`src/rtl/muldiv_pkg.sv`:
```
// Shared definitions for the iterative multiply/divide sequencer:
// op encodings, FSM state type and the divide-by-zero result rule.
package muldiv_pkg;

  localparam logic [1:0] OP_MUL   = 2'b00;
  localparam logic [1:0] OP_MULHU = 2'b01;
  localparam logic [1:0] OP_DIVU  = 2'b10;
  localparam logic [1:0] OP_REMU  = 2'b11;

  // Widest datapath the helper below supports; callers slice down to DATA_W.
  localparam int MAX_W = 64;

  typedef enum logic [1:0] {
    ST_IDLE,
    ST_RUN,
    ST_DONE
  } state_t;

  // Unsigned divide by zero: quotient is all ones, remainder is the dividend.
  function automatic logic [MAX_W-1:0] div_zero_result(input logic [1:0]       op,
                                                       input logic [MAX_W-1:0] dividend);
    return (op == OP_REMU) ? dividend : {MAX_W{1'b1}};
  endfunction

endpackage

```
`src/rtl/muldiv_step.sv`:
```
// One iteration of the shift-add multiplier or restoring divider.
// hi carries the product high word or the DATA_W+1 bit partial remainder.
module muldiv_step #(
  parameter int DATA_W = 32
) (
  input  logic [DATA_W:0]   hi,
  input  logic [DATA_W-1:0] lo,
  input  logic [DATA_W-1:0] src_b,
  input  logic              is_div,
  output logic [DATA_W:0]   next_hi,
  output logic [DATA_W-1:0] next_lo
);

  logic [DATA_W:0] sum;
  logic [DATA_W:0] shifted_r;
  logic [DATA_W:0] diff;

  always_comb begin
    sum       = {1'b0, hi[DATA_W-1:0]} + (lo[0] ? {1'b0, src_b} : '0);
    shifted_r = {hi[DATA_W-1:0], lo[DATA_W-1]};
    diff      = shifted_r - {1'b0, src_b};
    if (is_div) begin
      // diff[DATA_W] set means the trial subtraction went negative: restore.
      next_hi = diff[DATA_W] ? shifted_r : diff;
      next_lo = {lo[DATA_W-2:0], ~diff[DATA_W]};
    end else begin
      next_hi = {1'b0, sum[DATA_W:1]};
      next_lo = {sum[0], lo[DATA_W-1:1]};
    end
  end

endmodule

```
`src/rtl/muldiv_ctrl.sv`:
```
// Execute-stage mul/div sequencer: accepts an op, stalls the pipe for
// DATA_W iterations and presents the result for exactly one cycle.
module muldiv_ctrl
  import muldiv_pkg::*;
#(
  parameter int DATA_W = 32,
  parameter int OP_W   = 2
) (
  input  logic              clk,
  input  logic              reset,
  input  logic              valid_i,
  input  logic [OP_W-1:0]   op_i,
  input  logic [DATA_W-1:0] src_a_i,
  input  logic [DATA_W-1:0] src_b_i,
  input  logic              flush_i,
  output logic              stall_o,
  output logic              busy_o,
  output logic              result_valid_o,
  output logic [DATA_W-1:0] result_o
);

  localparam int CNT_W = $clog2(DATA_W);

  state_t            state_q, state_d;
  logic [CNT_W-1:0]  count_q;
  logic [OP_W-1:0]   op_q;
  logic [DATA_W-1:0] b_q;
  logic [DATA_W:0]   hi_q;
  logic [DATA_W-1:0] lo_q;
  logic [DATA_W-1:0] result_q;

  logic              accept;
  logic              div_zero;
  logic              last_iter;
  logic [DATA_W:0]   step_hi;
  logic [DATA_W-1:0] step_lo;
  logic [MAX_W-1:0]  dz_result;

  assign div_zero  = op_i[1] && (src_b_i == '0);
  assign last_iter = (count_q == CNT_W'(DATA_W - 1));
  assign dz_result = div_zero_result(2'(op_i), MAX_W'(src_a_i));

  muldiv_step #(.DATA_W(DATA_W)) u_step (
    .hi      (hi_q),
    .lo      (lo_q),
    .src_b   (b_q),
    .is_div  (op_q[1]),
    .next_hi (step_hi),
    .next_lo (step_lo)
  );

  // NOTE: every output of this block gets a default first so no path leaves it unassigned (no latch).
  always_comb begin
    state_d = state_q;
    stall_o = 1'b0;
    accept  = 1'b0;
    case (state_q)
      ST_IDLE: begin
        if (valid_i && !flush_i) begin
          accept  = 1'b1;
          stall_o = 1'b1;
          state_d = div_zero ? ST_DONE : ST_RUN;
        end
      end
      ST_RUN: begin
        if (flush_i) begin
          state_d = ST_IDLE;
        end else begin
          stall_o = 1'b1;
          if (last_iter) state_d = ST_DONE;
        end
      end
      // valid_i is still high for the finished instruction; never restart from DONE.
      ST_DONE: state_d = ST_IDLE;
      default: state_d = ST_IDLE;
    endcase
    if (!reset) stall_o = 1'b0;
  end

  assign busy_o         = (state_q != ST_IDLE);
  assign result_valid_o = (state_q == ST_DONE) && !flush_i;
  assign result_o       = result_q;

  // NOTE: sequential state uses non-blocking assignments only, so all registers update together at the edge.
  always_ff @(posedge clk) begin
    if (!reset) begin
      state_q  <= ST_IDLE;
      count_q  <= '0;
      op_q     <= '0;
      b_q      <= '0;
      hi_q     <= '0;
      lo_q     <= '0;
      result_q <= '0;
    end else begin
      state_q <= state_d;
      if (accept) begin
        op_q    <= op_i;
        b_q     <= src_b_i;
        hi_q    <= '0;
        lo_q    <= src_a_i;
        count_q <= '0;
        if (div_zero) result_q <= dz_result[DATA_W-1:0];
      end else if (state_q == ST_RUN && !flush_i) begin
        hi_q    <= step_hi;
        lo_q    <= step_lo;
        count_q <= count_q + 1'b1;
        // op[0] picks the high half: MULHU's high word, REMU's remainder.
        if (last_iter) result_q <= op_q[0] ? step_hi[DATA_W-1:0] : step_lo;
      end
    end
  end

endmodule

```
`config.mk`:
```
export PLATFORM = asap7
export DESIGN_NAME = muldiv_ctrl
export DESIGN_NICKNAME = d
export VERILOG_FILES = /design/src/rtl/muldiv_pkg.sv /design/src/rtl/muldiv_step.sv /design/src/rtl/muldiv_ctrl.sv
export SDC_FILE = /design/constraint.sdc
export NUM_CORES = 1
export LEC_CHECK = 0
export BUFFER_PORTS_ARGS = -buffer_cell BUFx3_ASAP7_75t_R
export CAP_MARGIN = 20
export CORE_MARGIN = 1.2
export CORE_UTILIZATION = 50
export CORNER = WC
export DETAILED_ROUTE_END_ITERATION = 8
export PLACE_DENSITY_LB_ADDON = 0.08
export SLEW_MARGIN = 20
export SYNTH_ARGS = -nofsm -noshare
export SYNTH_HDL_FRONTEND = slang
export SYNTH_HIERARCHICAL = 1
export SYNTH_MINIMUM_KEEP_SIZE = 0
export SYNTH_SLANG_ARGS = --single-unit
```
`constraint.sdc`:
```
# times in ps, capacitances in fF
create_clock -name clk -period 1280 [get_ports clk]
set_input_delay 256 -clock clk [delete_from_list [all_inputs] [get_ports clk]]
set_output_delay 256 -clock clk [all_outputs]
set_load 1 [all_outputs]
```
==> results of run 1 <==
[final cells by class]
type                            count  share of cell area
Sequential cell                   137               0.188
Clock inverter                     13              0.0124
Multi-Input combinational cell   1319               0.663
Timing Repair Buffer              122              0.0544
Inverter                          200              0.0416
Tap cell                          148              0.0203
Clock buffer                       19              0.0200
[final timing paths]
path / depth (start not counted) / end / start
worst max-delay path: 17 / result_o[15]$_SDFFE_PN0P_ / lo_q[0]$_SDFFE_PN0P_
worst min-delay path: 2 / count_q[4]$_SDFFE_PP0P_ / count_q[4]$_SDFFE_PP0P_
worst max register to register: 17 / result_o[15]$_SDFFE_PN0P_ / lo_q[0]$_SDFFE_PN0P_
worst min register to register: 2 / count_q[4]$_SDFFE_PP0P_ / count_q[4]$_SDFFE_PP0P_
[tightest hold or removal path: stages (launching register included)]
cell and delay [ps]:
DFFHQNx1 79, NAND2x1 16, AND3x1 23
[flip-flops by register name, indices dropped and copies added (netlist names)]
name      cells
state_q       2
op_q          2
hi_q         32
b_q          32
lo_q         32
result_o     32
count_q       5
[metrics by stage]
stage                     total power (µW)  area, µm²  worst slack (ps)  std cells   util
after floorplan                        221        206               212       1873      -
after global routing                   353        213               313       1958  0.525
final                                  342        213               338       1958  0.525
after detailed placement               232        205               342       1924  0.507
after global placement                 231        204               351       1922  0.505
after CTS                              343        212               338       1956  0.524
[routing by layer]
| metal | part of all wire | global-route usage |
|---|---|---|
| M2 | 0.45 | 0.303 |
| M6 | 0 | 0 |
| M4 | 0.087 | 0.0225 |
| M7 | 0 | 0 |
| M5 | 0.015 | 0.0200 |
| M3 | 0.45 | 0.209 |
[where the power goes]
part	internal, µW	total [µW]	switching (µW)
registers	105	108	1.82
clock network	61.3	112	51.1
logic	62.4	122	57.1
total	229	342	110
==> impl_metrics.yaml, run 1 <==
clocking:
  clock_latency_ps: 132
  cts_tree: "built"
  path_clk_slew_ps: 25
  cts_hold_buf: 0
  postCtsSetupBuffers: 0
  cts_max_level: 4
  cts_made_buffers: 17
  clock_sinks: 137
  root_buffer: "BUFx4"
  cts.path.max_buffers: 2
  cts_resized: 0
job:
  maxCapViolCount: 0
setup_path:
  ff2ff_setup_slack_ps: 338
  critPathBufInv: 2
  crit_path_cell_trace: "INVx3, AND3x1, INVx1, FAx1, OA21x2, AO221x1, MAJx2, AO32x1, AO21x1, AO32x1, OA211x2, OR3x1, XNOR2x1, OA211x2, AO21x1, OA211x2, AO21x2"
  path_class: "register to register"
  cp_data_arrival_time_ps: 1069
  crit_family: "compound AO/OA/AOI/OAI gates"
  crit_path_frequent_cell: "OA211x2"
  crit_required_ps: 1407
  slowest_delay_ps: 94
  end_kind: "register"
  slowest_stage: "DFFHQNx1"
  cp_max_fo: 42
  worstSetupStartpointType: "register"
global_route:
  overflow: 0
  grt.total_usage: 0.114
  grt_pass1_vias: 13679
  grt_max_degree: 103
  grt_pass1_wl_um: 7470
final_layout:
  layout_commonest_cell: "AND2x2"
  fillers: 2281
  regArea_um2: 39.9
  fin_nets: 1869
  multi_input_area_um2: 141
  antenna_cells: 0
  layout_common_cells: "235 x AND2x2, 195 x INVx1, 185 x AO21x1"
  drive_gt1_frac: 0.509
  syn_to_final_growth_pct: 2.92
yosys:
  syn_nets: 1945
  avgSynthCellArea_um2: 0.110
  syn_inst: 1873
  ys_warn_count: 33
  netlist_area_um2: 206
timing:
  skew_ps: 8.91
  setup_viol: 0
  hold_viol_final: 0
  fmax_mhz: 1060
  setup_tns_ps: 0
  rsz0062_at_grt: "false"
  slew_headroom: 0.164
  fin_hold_ws_ps: 96.0
  tightestPinTransition_ps: 267
  finalCritPeriodShare: 0.736
  period_minus_slack_ps: 942
  drv_slew: 0
routing:
  ant_nets: 0
  vias: 15871
  wl_m2_um: 2240
  drcViolationCount: 0
  routed_via_density: 8.11
  wl_per_cell_um: 2.52
  firstDrtPassIters: 4
  totalWireLength_um: 4940
  wl_m3_um: 2200
  m4WireLength_um: 427
  drt_iter0_markers: 432
die:
  die_w_um: 22.7
  num_rows: 74
  core-area_um2: 405
  initial_core_util: 0.510
  pin_count: 105
  die_area_um2: 516
  die_y_um: 22.7
power_and_ir_drop:
  peakVddDrop_v: 0.000760
  p_leak_uw: 3.11
  powerDensity_mw_per_mm2: 1610
placed_design:
  gp_congestion: 0.583
  port_buffers: 104
  dp_hpwl_um: 3540
worst_hold_path:
  hold_path.class: "register to register"
outcome:
  status: "completed"
No activity file was read; power rests on OpenSTA's default activity.
==> inputs of run 2 (changes only) <==
clock period = 840 ps   (was 1280 ps; I/O delays follow)
==> run 2 against run 1 <==
Setup slack got worse by 320 ps. Via count rose by 2.7%. Largest power group unchanged. Clock power rose by 70%. Sequential share of layout area fell by 0.66 points. Critical endpoint is now result_o[25]$_SDFFE_PN0P_. Worst hold slack got worse by 8.7 ps. Register-to-register slack got worse by 320 ps. Clock skew fell by 0.63 ps.
==> impl_metrics.yaml, run 2 (same netlist as run 1, synthesis figures left out) <==
timing:
  tightestPinTransition_ps: 238
  drv_slew: 0
  rsz0062_at_grt: "true"
  worst_slack_ps: 16.8
  skew_ps: 8.27
  hold_viol_final: 0
  finalCritPeriodShare: 0.980
  setup_viol: 0
  fmax_mhz: 1210
  slew_headroom: 0.257
  period_minus_slack_ps: 823
  fin_hold_ws_ps: 87.3
setup_path:
  r2r_end: "result_o[25]$_SDFFE_PN0P_"
  cp_data_arrival_time_ps: 949
  worstSetupStartpointType: "register"
  end_kind: "register"
  reg2reg_from: "lo_q[0]$_SDFFE_PN0P_"
  cp-startpoint: "lo_q[0]$_SDFFE_PN0P_"
  cp_max_fo: 5
  ff2ff_setup_slack_ps: 17
  reg2regPathDepth: 17
  crit_required_ps: 965
  path_class: "register to register"
routing:
  wl_per_cell_um: 2.48
  totalWireLength_um: 5100
  vias: 16303
  ant_nets: 0
  routed_via_density: 7.91
  drcViolationCount: 0
  firstDrtPassIters: 4
  drt_iter0_markers: 375
worst_hold_path:
  hold_path.class: "input pin to register"
  worstHoldStart: "valid_i"
  worstHoldPathCells: 3
  holdPathEnd: "state_q[1]$_SDFFE_PN0P_"
final_layout:
  layout_commonest_cell: "AND2x2"
  postLayoutCellArea_um2: 220
  layout_common_cells: "235 x AND2x2, 195 x INVx1, 184 x AO21x1"
  drive_gt1_frac: 0.537
  fin_nets: 1972
  antenna_cells: 0
  syn_to_final_growth_pct: 6.64
  stdcell_count: 2061
power_and_ir_drop:
  totalPowerFinal_uw: 548
  peakVddDrop_v: 0.00167
  p_leak_uw: 3.31
  powerDensity_mw_per_mm2: 2490
placed_design:
  gp_congestion: 0.601
  dp_slack_ps: 1.71
  port_buffers: 104
  placed_cells: 2022
  dp_hpwl_um: 3810
  post_dp_cell_area_um2: 212
clocking:
  root_buffer: "BUFx4"
  cts_made_buffers: 17
  path_clk_slew_ps: 26
  clock_sinks: 137
  cts_tree: "built"
  cts.path.max_buffers: 2
  cts_max_level: 4
  clock_latency_ps: 135
  cts_hold_buf: 0
job:
  maxCapViolCount: 0
die:
  die_area_um2: 516
  initial_core_util: 0.510
  die_y_um: 22.7
  die_w_um: 22.7
  num_rows: 74
  core-area_um2: 405
  pin_count: 105
global_route:
  grt_max_degree: 77
  grt_pass1_wl_um: 7680
  grt_pass1_vias: 14067
  grt.total_usage: 0.119
  overflow: 0
outcome:
  status: "completed"
[run 2: cell types whose count changed in the layout (fill, tap and decap cells not counted), sizes merged]
| cell | previous run | this run |
|---|---|---|
| BUF | 141 | 248 |
| CKINVDC | 6 | 3 |
| INV | 207 | 206 |
[run 2: worst max-delay path, cell delays in order (launching register included)]
cell	delay, ps
DFFHQNx1	90
INVx3	23
AND3x1	31
INVx1	20
FAx1	42
OA21x2	51
AO221x1	53
AO22x1	43
AO32x1	54
AO222x2	67
AO32x1	54
AO21x2	54
AO21x1	38
AO21x1	30
AO21x1	41
AO21x1	35
OA211x2	48
AO21x2	37
[run 2: how the worst max path moves through the flow]
stage          slack, ps                        end
2_1_floorplan       -110  result_o[15]$_SDFFE_PN0P_
3_3_place_gp          10  result_o[27]$_SDFFE_PN0P_
3_5_place_dp           2  result_o[27]$_SDFFE_PN0P_
4_1_cts                5  result_o[29]$_SDFFE_PN0P_
5_1_grt               -4  result_o[25]$_SDFFE_PN0P_
6_report              17  result_o[25]$_SDFFE_PN0P_
[run 2: power breakdown]
group	total, µW	switching, µW	internal [µW]
Combinational	193	90.2	100
Clock	190	73.4	117
Sequential	164	2.75	161
Total	548	166	378
[run 2: per-layer routing]
layer / routed length, µm / GRT usage / up-vias
M1: - / - / 6348
M2: 2290 / 0.314 / 8975
M3: 2260 / 0.214 / 906
M4: 468 / 0.0299 / 72
M5: 85 / 0.0211 / 2
M6: 3 / 0 / 0
M7: 0 / 0 / -
[run 2: repair_timing]
item,in CTS,in global routing
gates resized for setup,0,3
pin swaps,3,18
hold endpoints to repair,0,0
setup buffers,2,4
setup endpoints to repair,1,14
[run 2: layout make-up]
type	count	area, µm²
clock buffers	23	5.53
clock inverters	9	1.60
fillers	2283	184
inverters	200	8.85
multi-input cells	1319	141
flip-flops and latches	137	39.9
well taps	148	4.32
repair buffers	225	18.9
[run 2: stage by stage]
step / setup TNS, ps / utilization
after global placement: 0 / 0.524
after CTS: 0 / 0.542
after global routing: -18.6 / 0.544
after floorplan: -1109 / -
after detailed placement: 0 / 0.524
final: 0 / 0.544
==> inputs of run 3 (changes only) <==
MAX_ROUTING_LAYER = M5   (was default)
==> run 3 against run 2 <==
Count of clock-buffer cells in the layout decreased by 3. Worst hold slack got worse by 1.7 ps. Clock skew increased by 0.17 ps. Largest power group unchanged. Sequential cell count unchanged. Die area unchanged.
==> impl_metrics.yaml, run 3 (same netlist as run 1, synthesis figures left out) <==
die:
  core-area_um2: 405
  initial_core_util: 0.510
  die_w_um: 22.7
  die_y_um: 22.7
  num_rows: 74
  pin_count: 105
  die_area_um2: 516
timing:
  tightestPinTransition_ps: 238
  finalCritPeriodShare: 0.992
  hold_viol_final: 0
  setup_tns_ps: 0
  skew_ps: 8.44
  fmax_mhz: 1200
  slew_headroom: 0.255
  fin_hold_ws_ps: 85.6
  rsz0062_at_grt: "true"
  setup_viol: 0
  period_minus_slack_ps: 833
  drv_slew: 0
final_layout:
  layout_common_cells: "235 x AND2x2, 195 x INVx1, 184 x AO21x1"
  layout_commonest_cell: "AND2x2"
  antenna_cells: 0
  regArea_um2: 39.9
  fin_nets: 1972
  finalCoreUtilization: 0.544
  multi_input_area_um2: 141
  fillers: 2340
  syn_to_final_growth_pct: 6.58
  stdcell_count: 2061
  drive_gt1_frac: 0.537
placed_design:
  port_buffers: 104
  placed_cells: 2021
  dp_hpwl_um: 3800
  gp_congestion: 0.671
worst_hold_path:
  hold_path.class: "input pin to register"
setup_path:
  cp_data_arrival_time_ps: 960
  cp_max_fo: 5
  end_kind: "register"
  crit_required_ps: 967
  worstSetupStartpointType: "register"
  path_class: "register to register"
clocking:
  clock_sinks: 137
  cts_tree: "built"
  cts_made_buffers: 17
  cts_max_level: 4
  root_buffer: "BUFx4"
  cts.path.max_buffers: 2
  path_clk_slew_ps: 27
  clock_latency_ps: 137
  cts_hold_buf: 0
global_route:
  grt_pass1_wl_um: 7670
  grt.total_usage: 0.154
  overflow: 0
  grt_max_degree: 77
  grt_pass1_vias: 14091
routing:
  firstDrtPassIters: 4
  drt_iter0_markers: 343
  totalWireLength_um: 5110
  vias: 16197
  ant_nets: 0
  drcViolationCount: 0
  wl_per_cell_um: 2.48
  routed_via_density: 7.86
power_and_ir_drop:
  p_leak_uw: 3.29
  powerDensity_mw_per_mm2: 2390
  peakVddDrop_v: 0.00133
outcome:
  status: "completed"
job:
  maxCapViolCount: 0
==> run 3: timing repair <==
item / CTS / global route
pin swaps: 5 / 20
resized for setup: 0 / 3
endpoints found under the setup margin: 1 / 11
setup buffers: 3 / 4
cloned: 0 / 0
==> run 3: area by class of cell <==
| cell class | count | share of cell area |
|---|---|---|
| clock buffers | 20 | 0.0191 |
| flip-flops and latches | 137 | 0.182 |
| clock inverters | 12 | 0.0127 |
| inverters | 200 | 0.0402 |
| multi-input cells | 1319 | 0.641 |
| repair buffers | 225 | 0.0860 |
| well taps | 148 | 0.0196 |
==> run 3: worst max-delay path, cell delays in order, from the launching register on <==
cell and delay (ps):
DFFHQNx1 91, INVx3 19, BUFx3 31, NAND2x2 19, FAx1 51, OA21x2 49
AO221x1 54, AO22x1 43, AO32x1 55, AO222x2 67, AO32x1 55, AO21x2 54
AO21x1 38, AO21x1 30, AO21x1 44, AO21x1 37, OA211x2 48, AO21x2 37
==> run 3: worst paths after layout <==
path / start / end / slack [ps] / cells past startpoint
hold / removal: valid_i / state_q[1]$_SDFFE_PN0P_ / 86 / 3
setup / recovery: lo_q[0]$_SDFFE_PN0P_ / result_o[25]$_SDFFE_PN0P_ / 7 / 17
hold reg to reg: count_q[4]$_SDFFE_PP0P_ / count_q[4]$_SDFFE_PP0P_ / 96 / 2
setup reg to reg: lo_q[0]$_SDFFE_PN0P_ / result_o[25]$_SDFFE_PN0P_ / 7 / 17
==> run 3: power by group <==
group          total (µW)  internal (µW)  switching (µW)
Clock                 169           91.9            76.7
Combinational         194            101            90.4
Sequential            164            161            2.81
Total                 527            353             170
==> run 3: through the flow <==
| stage | total power (µW) | area [µm²] | worst slack (ps) |
|---|---|---|---|
| after CTS | 527 | 219 | 3.49 |
| final | 527 | 220 | 7.11 |
| after detailed placement | 361 | 212 | 1.64 |
| after floorplan | 336 | 208 | -110 |
| after global placement | 360 | 212 | 8.83 |
| after global routing | 544 | 220 | -5.15 |
==> run 3: per-layer routing <==
layer / wire length, µm / global-route usage
M7: 0 / -
M6: 0 / -
M5: 78 / 0.0229
M4: 421 / 0.0252
M3: 2250 / 0.215
M2: 2360 / 0.316
